<file path="config.mk">
export PLATFORM = asap7
export DESIGN_NAME = ws2812_frame_sequencer
export DESIGN_NICKNAME = d
export VERILOG_FILES = /design/src/rtl/ws2812_seq_pkg.sv /design/src/rtl/ws2812_apb_master.sv /design/src/rtl/ws2812_frame_sequencer.sv
export SDC_FILE = /design/constraint.sdc
export NUM_CORES = 1
export LEC_CHECK = 0
export BUFFER_PORTS_ARGS = -buffer_cell BUFx4_ASAP7_75t_R
export CAP_MARGIN = 20
export CORE_ASPECT_RATIO = 1.5
export CORE_MARGIN = 2.5
export CORE_UTILIZATION = 50
export CORNER = TC
export CTS_CLUSTER_DIAMETER = 50
export DETAILED_ROUTE_END_ITERATION = 10
export PLACE_DENSITY = 0.71
export SYNTH_ARGS = -nofsm -noshare
export SYNTH_HDL_FRONTEND = slang
export SYNTH_SLANG_ARGS = --single-unit
</file>
<file path="constraint.sdc">
# times in ps, capacitances in fF
create_clock -name clk_i -period 960 [get_ports clk_i]
set_clock_uncertainty 5 [all_clocks]
set_input_delay 96 -clock clk_i [delete_from_list [all_inputs] [get_ports clk_i]]
set_output_delay 96 -clock clk_i [all_outputs]
set_load 2 [all_outputs]
</file>
<file path="src/rtl/ws2812_seq_pkg.sv">
// ============================================================================
// Module   : ws2812_seq_pkg
// Brief    : Shared types and address maps for the WS2812 frame sequencer.
// Revision : 1.0 - initial release
// ============================================================================
`default_nettype none

package ws2812_seq_pkg;

    typedef enum logic [2:0] {
        ST_IDLE = 3'd0,
        ST_CFG  = 3'd1,
        ST_LOAD = 3'd2,
        ST_KICK = 3'd3,
        ST_WAIT = 3'd4,
        ST_HOLD = 3'd5
    } seq_state_t;

    typedef enum logic [1:0] {
        M_IDLE   = 2'd0,
        M_SETUP  = 2'd1,
        M_ACCESS = 2'd2
    } mst_state_t;

    // CPU-facing register offsets
    localparam logic [5:0] C_REG_CTRL   = 6'h00;
    localparam logic [5:0] C_REG_PERIOD = 6'h04;
    localparam logic [5:0] C_REG_BUF    = 6'h08;
    localparam logic [5:0] C_REG_STATUS = 6'h0C;
    localparam logic [5:0] C_REG_BRIGHT = 6'h10;

    localparam int C_CTRL_EN      = 0;
    localparam int C_CTRL_ONESHOT = 1;
    localparam int C_CTRL_IRQ_EN  = 2;

    // WS2812 peripheral offsets and CONTROL bits
    localparam logic [5:0] C_PER_STATUS    = 6'h00;
    localparam logic [5:0] C_PER_CONTROL   = 6'h04;
    localparam logic [5:0] C_PER_COLOUR_WR = 6'h08;

    localparam int C_PCTRL_AUTO_SEND = 0;
    localparam int C_PCTRL_SEND      = 1;

    function automatic logic [23:0] scale_rgb(input logic [23:0] rgb, input logic [7:0] bright);
        logic [15:0] f;
        logic [15:0] r;
        logic [15:0] g;
        logic [15:0] b;
        f = {8'd0, bright} + 16'd1;
        r = ({8'd0, rgb[23:16]} * f) >> 8;
        g = ({8'd0, rgb[15:8]}  * f) >> 8;
        b = ({8'd0, rgb[7:0]}   * f) >> 8;
        return {r[7:0], g[7:0], b[7:0]};
    endfunction

endpackage

`default_nettype wire

</file>
<file path="src/rtl/ws2812_apb_master.sv">
// ============================================================================
// Module   : ws2812_apb_master
// Brief    : Single-write APB master; one start pulse issues one transfer.
// Revision : 1.0 - initial release
// ============================================================================
`default_nettype none

module ws2812_apb_master
    import ws2812_seq_pkg::*;
(
    input  logic        clk_i,
    input  logic        resetn_i,
    input  logic        start_i,
    input  logic [5:0]  addr_i,
    input  logic [31:0] data_i,
    output logic        psel_o,
    output logic        penable_o,
    output logic        pwrite_o,
    output logic [5:0]  paddr_o,
    output logic [31:0] pwdata_o,
    input  logic        pready_i,
    input  logic        pslverr_i,
    output logic        done_o,
    output logic        err_o
);

    mst_state_t  r_state;
    mst_state_t  w_next;
    logic [5:0]  r_addr;
    logic [31:0] r_data;

    always_ff @(posedge clk_i or negedge resetn_i) begin
        if (!resetn_i) begin
            r_state <= M_IDLE;
        end else begin
            r_state <= w_next;
        end
    end

    always_comb begin
        w_next = r_state;
        case (r_state)
            M_IDLE:   if (start_i) w_next = M_SETUP;
            M_SETUP:  w_next = M_ACCESS;
            M_ACCESS: if (pready_i) w_next = M_IDLE;
            default:  w_next = M_IDLE;
        endcase
    end

    always_comb begin
        psel_o    = (r_state != M_IDLE);
        penable_o = (r_state == M_ACCESS);
        pwrite_o  = 1'b1;
        done_o    = (r_state == M_ACCESS) && pready_i;
        err_o     = (r_state == M_ACCESS) && pready_i && pslverr_i;
    end

    // Address/data captured at start so the requester may change them freely
    always_ff @(posedge clk_i or negedge resetn_i) begin
        if (!resetn_i) begin
            r_addr <= '0;
            r_data <= '0;
        end else if ((r_state == M_IDLE) && start_i) begin
            r_addr <= addr_i;
            r_data <= data_i;
        end
    end

    assign paddr_o  = r_addr;
    assign pwdata_o = r_data;

endmodule

`default_nettype wire

</file>
<file path="src/rtl/ws2812_frame_sequencer.sv">
// ============================================================================
// Module   : ws2812_frame_sequencer
// Brief    : Refreshes a WS2812 peripheral over APB from a local frame buffer.
//            Optional WS2812_SEQ_BRIGHTNESS_EN adds a global brightness scaler.
// Revision : 1.0 - initial release
// ============================================================================
`default_nettype none

module ws2812_frame_sequencer
    import ws2812_seq_pkg::*;
#(
    parameter int LED_COUNT    = 3,
    parameter int DONE_TIMEOUT = 2000000
)(
    input  logic        clk_i,
    input  logic        resetn_i,
    input  logic        s_apb_psel_i,
    input  logic        s_apb_penable_i,
    input  logic        s_apb_pwrite_i,
    input  logic [5:0]  s_apb_paddr_i,
    input  logic [31:0] s_apb_pwdata_i,
    output logic [31:0] s_apb_prdata_o,
    output logic        s_apb_pready_o,
    output logic        s_apb_pslverr_o,
    output logic        m_apb_psel_o,
    output logic        m_apb_penable_o,
    output logic        m_apb_pwrite_o,
    output logic [5:0]  m_apb_paddr_o,
    output logic [31:0] m_apb_pwdata_o,
    input  logic        m_apb_pready_i,
    input  logic        m_apb_pslverr_i,
    input  logic        led_done_i,
    output logic        irq_o
);

    localparam int                 C_IDX_W        = (LED_COUNT > 1) ? $clog2(LED_COUNT) : 1;
    localparam logic [C_IDX_W-1:0] C_LAST_IDX     = C_IDX_W'(LED_COUNT - 1);
    localparam logic [8:0]         C_LED_COUNT    = 9'(LED_COUNT);
    localparam logic [31:0]        C_TIMEOUT_LAST = 32'(DONE_TIMEOUT - 1);

    logic               r_s_pready;
    logic               r_s_pslverr;
    logic [31:0]        r_s_prdata;
    logic [2:0]         r_ctrl;
    logic [23:0]        r_period;
    logic               r_err_slv;
    logic               r_err_to;
    logic [7:0]         r_frame_cnt;
    logic               r_irq;
    logic [23:0]        r_buf [LED_COUNT];
    seq_state_t         r_state;
    seq_state_t         w_next;
    logic [C_IDX_W-1:0] r_idx;
    logic               r_issued;
    logic [31:0]        r_wait_cnt;
    logic [23:0]        r_timer;

    logic               w_s_access;
    logic               w_s_err;
    logic               w_wr_ok;
    logic [31:0]        w_rdata;
    logic [7:0]         w_buf_idx;
    logic               w_idx_ok;
    logic               w_timer_expired;
    logic               w_m_start;
    logic [5:0]         w_m_addr;
    logic [31:0]        w_m_data;
    logic               w_m_done;
    logic               w_m_err;
    logic               w_frame_done;
    logic               w_err_slv;
    logic               w_err_to;
    logic               w_cfg_entry;
    logic               w_busy;
    logic [23:0]        w_led_rgb;

`ifdef WS2812_SEQ_BRIGHTNESS_EN
    logic [7:0]         r_bright;
`endif

    // Each access is answered once; the completing cycle itself is not re-accepted
    assign w_s_access = s_apb_psel_i && s_apb_penable_i && !r_s_pready;
    assign w_buf_idx  = s_apb_pwdata_i[31:24];
    assign w_idx_ok   = ({1'b0, w_buf_idx} < C_LED_COUNT);
    assign w_wr_ok    = w_s_access && s_apb_pwrite_i && !w_s_err;

    always_comb begin
        w_s_err = 1'b0;
        w_rdata = '0;
        case (s_apb_paddr_i)
            C_REG_CTRL:   w_rdata = {29'd0, r_ctrl};
            C_REG_PERIOD: w_rdata = {8'd0, r_period};
            C_REG_BUF:    w_s_err = !s_apb_pwrite_i || !w_idx_ok;
            C_REG_STATUS: w_rdata = {16'd0, r_frame_cnt, 5'd0, r_err_to, r_err_slv, w_busy};
`ifdef WS2812_SEQ_BRIGHTNESS_EN
            C_REG_BRIGHT: w_rdata = {24'd0, r_bright};
`endif
            default:      w_s_err = 1'b1;
        endcase
    end

    always_ff @(posedge clk_i or negedge resetn_i) begin
        if (!resetn_i) begin
            r_s_pready  <= 1'b0;
            r_s_pslverr <= 1'b0;
            r_s_prdata  <= '0;
        end else begin
            r_s_pready  <= w_s_access;
            r_s_pslverr <= w_s_access && w_s_err;
            if (w_s_access) begin
                r_s_prdata <= (!s_apb_pwrite_i && !w_s_err) ? w_rdata : '0;
            end
        end
    end

    assign s_apb_pready_o  = r_s_pready;
    assign s_apb_pslverr_o = r_s_pslverr;
    assign s_apb_prdata_o  = r_s_prdata;

    // Sequencer events take priority over a same-cycle CPU write
    always_ff @(posedge clk_i or negedge resetn_i) begin
        if (!resetn_i) begin
            r_ctrl      <= '0;
            r_period    <= '0;
            r_err_slv   <= 1'b0;
            r_err_to    <= 1'b0;
            r_frame_cnt <= '0;
            r_irq       <= 1'b0;
        end else begin
            if (w_wr_ok && (s_apb_paddr_i == C_REG_CTRL))   r_ctrl   <= s_apb_pwdata_i[2:0];
            if (w_wr_ok && (s_apb_paddr_i == C_REG_PERIOD)) r_period <= s_apb_pwdata_i[23:0];
            if (w_cfg_entry)            r_ctrl[C_CTRL_ONESHOT] <= 1'b0;
            if (w_err_slv || w_err_to)  r_ctrl[C_CTRL_EN]      <= 1'b0;
            if (w_wr_ok && (s_apb_paddr_i == C_REG_STATUS) && s_apb_pwdata_i[1]) r_err_slv <= 1'b0;
            if (w_wr_ok && (s_apb_paddr_i == C_REG_STATUS) && s_apb_pwdata_i[2]) r_err_to  <= 1'b0;
            if (w_err_slv)    r_err_slv   <= 1'b1;
            if (w_err_to)     r_err_to    <= 1'b1;
            if (w_frame_done) r_frame_cnt <= r_frame_cnt + 8'd1;
            r_irq <= r_ctrl[C_CTRL_IRQ_EN] && (w_frame_done || w_err_slv || w_err_to);
        end
    end

    assign irq_o = r_irq;

`ifdef WS2812_SEQ_BRIGHTNESS_EN
    always_ff @(posedge clk_i or negedge resetn_i) begin
        if (!resetn_i) begin
            r_bright <= 8'hFF;
        end else if (w_wr_ok && (s_apb_paddr_i == C_REG_BRIGHT)) begin
            r_bright <= s_apb_pwdata_i[7:0];
        end
    end
    assign w_led_rgb = scale_rgb(r_buf[r_idx], r_bright);
`else
    assign w_led_rgb = r_buf[r_idx];
`endif

    // Buffer contents are deliberately not reset
    always_ff @(posedge clk_i) begin
        if (w_wr_ok && (s_apb_paddr_i == C_REG_BUF)) begin
            r_buf[w_buf_idx[C_IDX_W-1:0]] <= s_apb_pwdata_i[23:0];
        end
    end

    // Expiry looks one cycle ahead so frame starts land exactly PERIOD clocks apart
    assign w_timer_expired = (({1'b0, r_timer} + 25'd1) >= {1'b0, r_period});

    always_ff @(posedge clk_i or negedge resetn_i) begin
        if (!resetn_i) begin
            r_timer <= '0;
        end else if (w_cfg_entry) begin
            r_timer <= '0;
        end else if (r_timer != 24'hFF_FFFF) begin
            r_timer <= r_timer + 24'd1;
        end
    end

    always_ff @(posedge clk_i or negedge resetn_i) begin
        if (!resetn_i) begin
            r_state <= ST_IDLE;
        end else begin
            r_state <= w_next;
        end
    end

    always_comb begin
        w_next = r_state;
        case (r_state)
            ST_IDLE: if (r_ctrl[C_CTRL_ONESHOT] || (r_ctrl[C_CTRL_EN] && w_timer_expired)) w_next = ST_CFG;
            ST_CFG:  if (w_m_done) w_next = w_m_err ? ST_IDLE : ST_LOAD;
            ST_LOAD: begin
                if (w_m_done && w_m_err)                    w_next = ST_IDLE;
                else if (w_m_done && (r_idx == C_LAST_IDX)) w_next = ST_KICK;
            end
            ST_KICK: if (w_m_done) w_next = w_m_err ? ST_IDLE : ST_WAIT;
            ST_WAIT: begin
                if (led_done_i)    w_next = ST_HOLD;
                else if (w_err_to) w_next = ST_IDLE;
            end
            ST_HOLD: if (w_timer_expired) w_next = r_ctrl[C_CTRL_EN] ? ST_CFG : ST_IDLE;
            default: w_next = ST_IDLE;
        endcase
        w_cfg_entry = (w_next == ST_CFG) && (r_state != ST_CFG);
    end

    always_comb begin
        w_busy       = (r_state != ST_IDLE);
        w_m_start    = 1'b0;
        w_m_addr     = C_PER_CONTROL;
        w_m_data     = '0;
        case (r_state)
            ST_CFG:  w_m_start = !r_issued;
            ST_LOAD: begin
                w_m_start = !r_issued;
                w_m_addr  = C_PER_COLOUR_WR;
                w_m_data  = {8'(r_idx), w_led_rgb};
            end
            ST_KICK: begin
                w_m_start = !r_issued;
                w_m_data  = 32'd1 << C_PCTRL_SEND;
            end
            default: ;
        endcase
        w_frame_done = (r_state == ST_WAIT) && led_done_i;
        w_err_to     = (r_state == ST_WAIT) && !led_done_i && (r_wait_cnt == C_TIMEOUT_LAST);
        w_err_slv    = w_m_done && w_m_err;
    end

    // One transfer per visit; r_issued re-arms when the master reports done
    always_ff @(posedge clk_i or negedge resetn_i) begin
        if (!resetn_i) begin
            r_issued   <= 1'b0;
            r_idx      <= '0;
            r_wait_cnt <= '0;
        end else begin
            if (w_m_start)     r_issued <= 1'b1;
            else if (w_m_done) r_issued <= 1'b0;
            if (r_state != ST_LOAD) r_idx <= '0;
            else if (w_m_done && !w_m_err && (r_idx != C_LAST_IDX)) r_idx <= r_idx + 1'b1;
            if (r_state != ST_WAIT) r_wait_cnt <= '0;
            else                    r_wait_cnt <= r_wait_cnt + 32'd1;
        end
    end

    ws2812_apb_master u_master (
        .clk_i     (clk_i),
        .resetn_i  (resetn_i),
        .start_i   (w_m_start),
        .addr_i    (w_m_addr),
        .data_i    (w_m_data),
        .psel_o    (m_apb_psel_o),
        .penable_o (m_apb_penable_o),
        .pwrite_o  (m_apb_pwrite_o),
        .paddr_o   (m_apb_paddr_o),
        .pwdata_o  (m_apb_pwdata_o),
        .pready_i  (m_apb_pready_i),
        .pslverr_i (m_apb_pslverr_i),
        .done_o    (w_m_done),
        .err_o     (w_m_err)
    );

endmodule

`default_nettype wire

</file>
Yosys cells after proc, flatten, opt, wreduce, memory -nomap -nowiden
Memories as Yosys holds them, arrays and structs flattened.
Cells that the tools add are included.
{ "op_classes": {"add_sub_neg": 5, "n_lt_le_gt_ge": 2, "n_eq_ne": 20, "n_mux": 37, "n_reduce_logical": 52} }
{ "op_table": {"columns": ["operator", "count"], "rows": [
  ["$pmux 24 s3", 1],
  ["$mux 32", 2],
  ["$pmux 26 s2", 1],
  ["$mux 24", 2],
  ["$add 32x1->32 const B", 1],
  ["$eq 32x21->1 const B", 1],
  ["$mux 3", 9],
  ["$add 24x1->25 const B", 1],
  ["$ge 25x24->1", 1],
  ["$logic_and 1x1->1", 25],
  ["$add 24x1->24 const B", 1],
  ["$ne 24x24->1 const B", 1],
  ["$pmux 3 s6", 1],
  ["$reduce_bool 2->1", 8],
  ["$eq 6x4->1 const B", 2],
  ["$mux 1", 12],
  ["$mux 2", 6],
  ["$add 8x1->8 const B", 1],
  ["$lt 8x2->1 const B", 1],
  ["$logic_not 1->1", 7],
  ["$eq 3x1->1 const B", 2],
  ["$eq 3x2->1 const B", 2],
  ["$eq 3x3->1 const B", 2],
  ["$eq 6x3->1 const B", 1],
  ["18 further kinds", 25]
]} }
{ "totals": {"ff_bits": 174, "ram_bits": 72, "input_bits": 46, "out_inout_bits": 76, "mem_count": 1} }
{ "mem_list": {"columns": ["memory", "words", "width", "rd", "rd_ports_with_merged_regs", "write_ports", "line_no", "text"], "rows": [
  ["r_buf", 3, 24, 1, 0, 1, "ws2812_frame_sequencer.sv:50", "logic [23:0] r_buf [LED_COUNT];"]
]} }

Depth between registers and ports, before layout
Gate-level depths: netlist (run 1).
{ "logic_depth": {"ltp_word": 10, "depth_mapped": 14} }

Modules after synthesis
Synthesis (run 1) repeated with hierarchy kept, for this count alone.
{ "unflattened": {"cells_unflattened": 1218, "area_unflattened_um2": 179.144} }
{ "modules_own_cells": {"columns": ["module", "n_inst", "cells_per_inst", "area_each_um2"], "rows": [
  ["ws2812_frame_sequencer", 1, 1044, 152.828],
  ["ws2812_apb_master", 1, 174, 26.317]
]} }

Worst setup path before layout (run 1)
OpenSTA, ideal clock, no wires.
{ "synth_timing": {"kind": "reg2reg", "from": "reg r_wait_cnt[0]", "to": "reg r_wait_cnt[31]", "setup_time_ps": 18.8, "arrival_ps": 536.1, "required_time_ps": 936.2, "slack_ps": 400.2, "path_stages_with_launch": 12, "path_buffers": 1, "synth_period_minus_slack_ps": 559.8, "cell_sequence": "DFFASRHQNx1 -> OR5x1 -> OR5x1 -> OR5x1 -> BUFx3 -> OR4x1 -> OR3x1 -> OR4x1 -> OR3x1 -> OR3x1 -> XOR2x2 -> AND2x2"} }
{ "synth_via": {"elab_chain_cells": 2} }
{ "synth_rtl": {"columns": ["item", "line_no", "text"], "rows": [
  ["start: declaration", "ws2812_frame_sequencer.sv:55", "logic [31:0] r_wait_cnt;"],
  ["start signal: assignment", "ws2812_frame_sequencer.sv:241", "else r_wait_cnt <= r_wait_cnt + 32'd1;"],
  ["$add 32x1->32", "ws2812_frame_sequencer.sv:241", null],
  ["$mux 32", "ws2812_frame_sequencer.sv:240", "if (r_state != ST_WAIT) r_wait_cnt <= '0;"]
]} }
Every way passes these cells.
A chain may end at the register's enable or synchronous reset.

Worst setup path in the final report (run 1)
{ "layout_timing": {"from": "reg r_timer[1]", "to": "reg r_timer[17]"} }
{ "layout_via": {"elab_chain_cells": 9, "elab_cells_between_ends": 14, "cone_classes": "2 x add/sub; 1 x order compare; 2 x eq/ne; 5 x mux; 4 x reduce/logical"} }
{ "layout_rtl": {"columns": ["item", "line_no", "text"], "rows": [
  ["start: declaration", "ws2812_frame_sequencer.sv:56", "logic [23:0] r_timer;"],
  ["start signal: assignment", "ws2812_frame_sequencer.sv:174", "r_timer <= r_timer + 24'd1;"],
  ["$add 24x1->25", "ws2812_frame_sequencer.sv:166", "assign w_timer_expired = (({1'b0, r_timer} + 25'd1) >= {1'b0, r_period});"],
  ["$ge 25x24->1", "ws2812_frame_sequencer.sv:166", null],
  ["$logic_and 1x1->1", "ws2812_frame_sequencer.sv:189", "ST_IDLE: if (r_ctrl[C_CTRL_ONESHOT] || (r_ctrl[C_CTRL_EN] && w_timer_expired)) w_next = ST_CFG;"],
  ["$logic_or 1x1->1", "ws2812_frame_sequencer.sv:189", null],
  ["$mux 3", "ws2812_frame_sequencer.sv:189", null],
  ["$pmux 3 s6", "ws2812_frame_sequencer.sv:188", "case (r_state)"],
  ["$eq 3x1->1", "ws2812_frame_sequencer.sv:203", "w_cfg_entry = (w_next == ST_CFG) && (r_state != ST_CFG);"],
  ["$logic_and 1x1->1", "ws2812_frame_sequencer.sv:203", null],
  ["$mux 24 or $reduce_bool 2->1 (tied branches)", null, null]
]} }
Parallel ways exist; a longest one is shown, timed or not. The select of a mux whose other input is x is not followed.

==> metrics.cfg, run 1 <==
[detailed_routing]
wire_per_inst_um=2.28
drc=0
drt-initial-drc-count=226
wl_um=3500
firstDrtPassIters=4
ant_nets=0
wl_m2_um=1220
wl_m4_um=402
vias=11200
wl_m3_um=1730
avgViaCountPerCell=7.32

[power]
ir_drop_uv=2080
power_density_mw_per_mm2=4010
leakage_nw=158

[sta]
rsz0062_at_grt=false
hold_viol=0
max_slew_margin=0.205
slew_viol_final=0
finalSetupViolations=0
fin_setup_tns_ps=0
worstMarginPinSlew_ps=254
max_freq_ghz=1.42
period_needed_ps=705
period_share=0.734
worst_slack_ps=255

[critical_path]
crit_required_ps=1028
critPathTopFamily=simple AND/OR/NAND/NOR gates
crit_end=r_timer[17]$_DFFE_PN0P_
cpPeakStageDelay_ps=130
reg2reg_to=r_timer[17]$_DFFE_PN0P_
cpMostUsedCell=AO21x1
worst-path-stages=10
cp-start-kind=flip-flop
cp_cell_sequence=OR5x1 > OR4x1 > NOR3x1 > AO21x1 > XNOR2x2 > AND4x1 > AOI211x1 > OA21x2 > AO21x1 > OA211x2
path_buf_inv=0
arrival_ps=773
r2r_slack_ps=255
worst-r2r-cell-count=10
path_class=reg -> reg
cp_slowest_cell=OR4x1
crit_path_start=r_timer[1]$_DFFE_PN0P_
cp_max_fo=30
cp-end-kind=flip-flop
reg2reg_from=r_timer[1]$_DFFE_PN0P_

[run]
max-cap-violations=0

[yosys]
yosysMostFrequentCell=DFFASRHQNx1
yosys.area.top_type=DFFASRHQNx1
async_flop_share=0.684
synth_seq_cells=228
yosysWarnings=1
yosys_most_used_dff=DFFASRHQNx1
synth_cell_types=36
synth_common_cells=156 x DFFASRHQNx1, 155 x NAND2x1, 114 x OA21x2
synth_area_um2=167
netlist_top_cells_area=DFFASRHQNx1 35%, DFFHQNx1 13%, NAND2x1 8.1%, OA21x2 7.0%, BUFx2 3.8%
synth_cells=1146
synth_top_area_share=0.355
syn_area_per_cell_um2=0.145
synth_seq_area_share=0.481

[grt]
grt_pass1_vias=10100
grt_overflow=0
grt_pass1_wl_um=5430
grt_use_total=0.0753
grt_max_degree=96

[finish]
num-fill-cells=1720
fin_cells=1532
nNetsFinal=1406
drive_above_1_share=0.308
area_growth_pct=13.8
num_antenna_cells=0
finalInstanceArea_um2=190

[clock_tree]
clock-root-buffer=BUFx8
post-cts-setup-buffers=0
cts_made_buffers=14
postCtsResizedCells=0
clkLatencyLatePin_ps=87
cts_hold_buf=0
htreeDepth=1
cts_tree=done
cts.clk_slew.worst_paths_ps=18
clk_path_buf_depth=3
clock-sinks=228

[floorplan]
rows=82
ios=122
core_area_um2=329
dieArea_um2=545
fp.dieH_um=27.4
dieWidth_um=19.9
start_util=0.507

[placement]
place_hpwl_um=2470
place_worst_setup_slack_ps=275
dp.cells=1508
routabilityCongestion=0.567
io_buffers=102
place_area_um2=184

[hold_path]
hold_path_class=in -> async

[run_status]
status=complete, no violations

## placed cells by master, fill, tap and decap left out, types with 8 or more instances in the layout
| cell type | count |
|---|---|
| OR4x1 | 26 |
| NOR2x1 | 9 |
| AO32x1 | 11 |
| TIELOx1 | 18 |
| BUFx4 | 103 |
| OR5x1 | 11 |
| OA21x2 | 114 |
| BUFx3 | 10 |
| INVx1 | 107 |
| OR3x1 | 37 |
| DFFHQNx1 | 72 |
| TIEHIx1 | 157 |
| OR2x2 | 47 |
| AO21x1 | 49 |
| NAND2x1 | 155 |
| OA211x2 | 52 |
| OAI22x1 | 41 |
| AOI21x1 | 10 |
| AND4x1 | 8 |
| XNOR2x2 | 17 |
| BUFx16f | 11 |
| AND3x1 | 45 |
| DFFASRHQNx1 | 156 |
| AND2x2 | 24 |
| OAI21x1 | 17 |
| XOR2x2 | 19 |
## metrics by stage
step | total power, mW | hold WS, ps | utilization
after floorplan | 0.497 | 50.0 | -
after global placement | 0.560 | 51.6 | 0.560
after detailed placement | 0.562 | 51.7 | 0.560
after CTS | 0.765 | 32.1 | 0.577
after global routing | 0.786 | 29.0 | 0.577
final | 0.761 | 32.0 | 0.577
## layer usage
metal | track usage | share of wire | vias up
M6 | 0 | 0 | 0
M7 | 0 | 0 | -
M2 | 0.168 | 0.35 | 6327
M1 | - | - | 4157
M5 | 0.0209 | 0.042 | 0
M3 | 0.153 | 0.49 | 628
M4 | 0.0256 | 0.11 | 101
## power by group
group          switching, mW  internal, mW  total, mW
registers             0.0301         0.274      0.305
clock network          0.102         0.104      0.206
logic                  0.121         0.129      0.250
## logic make-up (layout without fill, tap and decap cells)
logic type                 after synthesis  after routing  synth area share
xor gates and xnor gates                36             36            0.0346
other                                    2            175          0.000525
adders and majority gates                1              1          0.000787
buffers and inverters                  194            243            0.0665
DFF                                    228            228             0.481
and+or+nand+nor                        371            371             0.203
AOI/OAI and AO/OA                      314            314             0.214
## registers in the layout, summed over array words and instances (netlist names), 3 cells and up
| signal | count |
|---|---|
| r_frame_cnt | 8 |
| r_wait_cnt | 32 |
| r_ctrl | 3 |
| r_timer | 24 |
| s_apb_prdata_o | 24 |
| r_state | 3 |
| r_period | 24 |
| u_master.pwdata_o | 26 |
| r_buf | 72 |
## worst min-delay path by stage
stage	start	to	slack [ps]	depth (start not counted)
CTS	m_apb_pslverr_i	r_err_slv$_DFFE_PN0P_	32	2
global placement	u_master.pwdata_o[15]$_DFFE_PN0P_	u_master.pwdata_o[15]$_DFFE_PN0P_	52	1
global route	m_apb_pslverr_i	r_err_slv$_DFFE_PN0P_	29	2
detailed placement	u_master.pwdata_o[14]$_DFFE_PN0P_	u_master.pwdata_o[14]$_DFFE_PN0P_	52	1
floorplan	s_apb_prdata_o[1]$_DFFE_PN0P_	s_apb_prdata_o[1]$_DFFE_PN0P_	50	1
finish	resetn_i	u_master.pwdata_o[13]$_DFFE_PN0P_	32	1
## layout make-up
| type | count | area (um2) | area share |
|---|---|---|---|
| Sequential cell | 228 | 80.1 | 0.422 |
| Multi-Input combinational cell | 722 | 75.4 | 0.398 |
| Timing Repair Buffer | 113 | 11.4 | 0.0603 |
| Tie cell | 175 | 7.65 | 0.0404 |
| Tap cell | 164 | 4.78 | 0.0252 |
| Clock buffer | 20 | 4.69 | 0.0248 |
| Inverter | 106 | 4.64 | 0.0244 |
| Clock inverter | 4 | 0.933 | 0.00492 |
No activity file was read; power rests on OpenSTA's default activity.
==> run 2: changes to the inputs <==
ABC_AREA = 1   (was unset)
PLACE_DENSITY = 0.73   (was 0.71)
clock period = 633 ps   (was 960 ps; I/O delays follow)
==> run 2 against run 1 <==
Effect of this change: via count up 7.7%; combinational power down 87%; core utilization down 0.27 points; largest cell class is now multi-input gates; highest routed layer unchanged.
==> metrics.cfg, run 2 <==
[floorplan]
core_area_um2=353
ios=122
rows=85
dieArea_um2=577
start_util=0.508
fp.dieH_um=28.2
dieWidth_um=20.5

[clock_tree]
postCtsResizedCells=0
clkLatencyLatePin_ps=84
clock-root-buffer=BUFx8
cts_made_buffers=13
clock-sinks=228
htreeDepth=1
cts.clk_slew.worst_paths_ps=19
cts_tree=done
clk_path_buf_depth=3

[detailed_routing]
wire_per_inst_um=2.19
drt-initial-drc-count=343
firstDrtPassIters=4
wl_um=3850
avgViaCountPerCell=6.88
vias=12100
ant_nets=0
drc=0

[critical_path]
crit_required_ps=687
path_class=reg -> reg
arrival_ps=605
cp-start-kind=flip-flop
cp-end-kind=flip-flop
cp_max_fo=26

[finish]
layout_common_cells=234 x INVx1, 166 x NOR2x1, 157 x TIEHIx1
area_growth_pct=13.0
fin_cells=1756
num_antenna_cells=0
nNetsFinal=1625
num-fill-cells=1899
largest_register_ffs=72
drive_above_1_share=0.183
final_common_cell=INVx1

[yosys]
synth_top_area_share=0.329
yosysMostFrequentCell=INVx1
synth_cells=1346
yosysWarnings=1
synth_seq_area_share=0.446
async_flop_share=0.684
synth_area_um2=180
yosys_most_used_dff=DFFASRHQNx1
syn_area_per_cell_um2=0.133
synth_common_cells=234 x INVx1, 166 x NOR2x1, 156 x DFFASRHQNx1
synth_seq_cells=228
yosys.area.top_type=DFFASRHQNx1
netlist_top_cells_area=DFFASRHQNx1 33%, DFFHQNx1 12%, NOR2x1 8.1%, NAND2x1 6.9%, INVx1 5.7%
synth_cell_types=41

[sta]
worstMarginPinSlew_ps=304
fin_worst_hold_slack_ps=1.77
period_needed_ps=550
max_freq_ghz=1.82
slew_viol_final=0
period_share=0.869
max_slew_margin=0.0500
hold_viol=0
fin_setup_tns_ps=0
finalSetupViolations=0
rsz0062_at_grt=false

[grt]
grt_use_total=0.0788
grt_pass1_vias=11000
grt_overflow=0
grt_pass1_wl_um=5940
grt_max_degree=82

[placement]
io_buffers=102
routabilityCongestion=0.551
dp.cells=1733
place_hpwl_um=2910

[run]
max-cap-violations=0

[run_status]
status=complete, no violations

[power]
ir_drop_uv=1970
power_density_mw_per_mm2=3150
leakage_nw=170

[hold_path]
hold_path_class=in -> async

==> run 2: metal layers <==
metal | routed length [um] | vias to the layer above | global-route usage | part of all wire
M7 | 0 | - | 0 | 0
M6 | 0 | 0 | 0 | 0
M5 | 80 | 0 | 0.0134 | 0.021
M4 | 459 | 53 | 0.0294 | 0.12
M3 | 1910 | 670 | 0.162 | 0.50
M2 | 1400 | 6747 | 0.178 | 0.36
M1 | - | 4605 | - | -
==> run 2: worst paths after layout <==
kind,from,endpoint,slack (ps),depth (start not counted)
worst max register to register,r_timer[1]$_DFFE_PN0P_,r_timer[9]$_DFFE_PN0P_,83,16
worst min-delay path,resetn_i,s_apb_prdata_o[7]$_DFFE_PN0P_,2,2
max in group asynchronous,resetn_i,u_master.pwdata_o[4]$_DFFE_PN0P_,472,3
min in group clk_i,s_apb_pwdata_i[22],r_period[22]$_DFFE_PN0P_,6,2
worst min register to register,r_issued$_DFFE_PN0P_,r_issued$_DFFE_PN0P_,51,1
worst max-delay path,r_timer[1]$_DFFE_PN0P_,r_timer[9]$_DFFE_PN0P_,83,16
==> run 2: kinds of logic after synthesis <==
family | share of synthesized area
xor gates and xnor gates | 0.0198
DFF | 0.446
adders and majority gates | 0.000731
and+or+nand+nor | 0.242
other | 0.000487
buffers and inverters | 0.0893
AOI/OAI and AO/OA | 0.201
==> run 2: worst max-delay path: stages, from the launching register on <==
cell         delay, ps
DFFASRHQNx1         86
NOR2x2              37
NAND2x2             24
NOR2x2              18
NAND2x2             23
NOR2x2              26
NAND2x2             24
NOR2x2              42
AOI21x1             37
NAND2x1             16
NOR3x1              24
AND2x2              25
AOI21x1             16
AOI21x1             18
OAI21x1             12
BUFx3               43
AOI21x1             24
==> run 2: area by class of cell <==
cell class / instances / area (um2) / share of cell area
Inverter: 236 / 10.4 / 0.0510
Timing Repair Buffer: 117 / 11.8 / 0.0580
Clock inverter: 5 / 0.510 / 0.00252
Sequential cell: 228 / 80.1 / 0.395
Clock buffer: 17 / 4.17 / 0.0206
Tap cell: 170 / 4.96 / 0.0244
Tie cell: 175 / 7.65 / 0.0377
Multi-Input combinational cell: 808 / 83.3 / 0.411
==> run 2: what timing repair did <==
item | CTS | global route
setup buffers | 0 | 0
endpoints found under the hold margin | 1 | 0
hold buffers | 1 | 0
==> run 2: power breakdown <==
group	leakage, nW	internal (mW)	switching, mW	total [mW]
clock network	6.98	0.141	0.150	0.291
logic	124	0.0100	0.0236	0.0337
registers	39.4	0.313	0.00100	0.314
total	170	0.464	0.174	0.639
==> run 2: metrics by stage <==
| stage | setup slack (ps) | instance area, um2 | total power [mW] | utilization |
|---|---|---|---|---|
| after global routing | 67.7 | 203 | 0.656 | 0.574 |
| after global placement | 98.5 | 198 | 0.357 | 0.561 |
| after detailed placement | 90.2 | 198 | 0.357 | 0.561 |
| after CTS | 90.0 | 203 | 0.642 | 0.574 |
| final | 82.6 | 203 | 0.639 | 0.574 |
| after floorplan | 156 | 187 | 0.340 | - |
==> run 3: changes to the inputs <==
PLACE_DENSITY = 0.8   (was 0.73)
REMOVE_ABC_BUFFERS = 1   (was unset)
==> run 3 against run 2 <==
Effect of this change: count of clock-buffer cells in the layout decreased by 3; global-route usage decreased by 0.18 points; clock power increased by 1%; largest power group unchanged.
==> metrics.cfg, run 3 (synthesized netlist as in run 2, its figures left out) <==
[placement]
place_hpwl_um=2830
place_area_um2=199
routabilityCongestion=0.579
io_buffers=102
place_worst_setup_slack_ps=91.1
dp.cells=1737

[detailed_routing]
highest_layer=M5
wl_m2_um=1240
wire_per_inst_um=2.13
firstDrtPassIters=4
vias=12100
wl_um=3760
drc=0
avgViaCountPerCell=6.86
drt-initial-drc-count=220
wl_m4_um=413
ant_nets=0
wl_m3_um=1960

[critical_path]
reg2reg_from=r_timer[1]$_DFFE_PN0P_
cp-end-kind=flip-flop
reg2reg_to=r_timer[20]$_DFFE_PN0P_
arrival_ps=606
worst-r2r-cell-count=17
r2r_slack_ps=81
crit_required_ps=687
path_class=reg -> reg
cp_max_fo=20
cp-start-kind=flip-flop

[finish]
final_common_cell=INVx1
post-route-util=0.577
num_antenna_cells=0
finalInstanceArea_um2=204
largest_register_ffs=72
layout_common_cells=234 x INVx1, 166 x NOR2x1, 157 x TIEHIx1
drive_above_1_share=0.185
area_growth_pct=13.5
num-fill-cells=1813
fin_cells=1760
nNetsFinal=1629

[power]
power_switching_mw=0.179
p_comb_frac=0.052
power_density_mw_per_mm2=3150
clock_power_share=0.459
intPower_mw=0.462
power_frac_seq=0.489
ir_drop_uv=2450
power_mw=0.642
netSwitchingFraction=0.279
leakage_nw=172

[sta]
period_share=0.871
fin_worst_hold_slack_ps=4.07
period_needed_ps=552
max_freq_ghz=1.81
worst_slack_ps=81.4
slew_viol_final=0
rsz0062_at_grt=false
worstMarginPinSlew_ps=273
hold_viol=0
fin_setup_tns_ps=0
max_slew_margin=0.147
finalSetupViolations=0

[clock_tree]
clkLatencyLatePin_ps=83
cts.clk_slew.worst_paths_ps=22
cts_made_buffers=13
postCtsResizedCells=0
clock-root-buffer=BUFx8
post-cts-setup-buffers=0
clk_path_buf_depth=3
cts_hold_buf=0
htreeDepth=1
cts_tree=done
clock-sinks=228

[floorplan]
core_area_um2=353
start_util=0.508
dieArea_um2=577
fp.dieH_um=28.2
dieWidth_um=20.5
ios=122
rows=85

[hold_path]
min_to=r_period[6]$_DFFE_PN0P_
hold_path_class=in -> reg
min_from=s_apb_pwdata_i[6]
hold_path_depth=2

[grt]
grt_use_total=0.0771
grt_overflow=0
grt_max_degree=96
grt_pass1_wl_um=5820
grt_pass1_vias=11100

[run_status]
status=complete, no violations

[run]
max-cap-violations=0

[run 3: per-layer routing]
layer  vias to the layer above  track usage
M1                        4614            -
M2                        6723        0.163
M3                         649        0.166
M4                          85       0.0228
M5                           0       0.0207
M6                           0            0
M7                           -            0
[run 3: power groups by stage]
stage	Clock [mW]	Combinational [mW]	Sequential, mW
2_1_floorplan	0	0.0143	0.324
3_3_place_gp	0	0.0327	0.324
3_5_place_dp	0	0.0330	0.324
4_1_cts	0.297	0.0330	0.314
5_1_grt	0.309	0.0359	0.313
6_report	0.295	0.0335	0.314
[run 3: worst max-delay path, stage by stage (launching register included)]
cell and delay [ps]:
DFFASRHQNx1 86, NOR2x2 38, NAND2x2 41, NOR2x2 37
AOI21x1 38, NOR2x2 29, NOR2x2 17, NOR2x1 13
NOR2x1 13, NAND2x1 12, AOI21x1 14, NAND2x1 11
NAND2x1 17, AOI21x1 19, AOI21x1 18, OAI21x1 31
BUFx3 51, AOI21x1 22
[run 3: worst max-delay path by stage]
stage	startpoint	end	cells after the start
CTS	r_timer[1]$_DFFE_PN0P_	r_timer[21]$_DFFE_PN0P_	17
global route	r_timer[1]$_DFFE_PN0P_	r_timer[20]$_DFFE_PN0P_	17
detailed placement	r_timer[1]$_DFFE_PN0P_	r_timer[21]$_DFFE_PN0P_	17
finish	r_timer[1]$_DFFE_PN0P_	r_timer[20]$_DFFE_PN0P_	17
global placement	r_timer[1]$_DFFE_PN0P_	r_timer[19]$_DFFE_PN0P_	17
floorplan	r_timer[1]$_DFFE_PN0P_	r_ctrl[1]$_DFFE_PN0P_	14
[run 3: cell type report]
class                   instances  area (um2)  area share
tie cells                     175        7.65      0.0376
inverters                     236        10.4      0.0508
repair buffers                121        12.3      0.0603
clock buffers                  14        3.94      0.0193
clock inverters                 8        1.24     0.00608
flip-flops and latches        228        80.1       0.393
multi-input cells             808        83.3       0.409
well taps                     170        4.96      0.0243
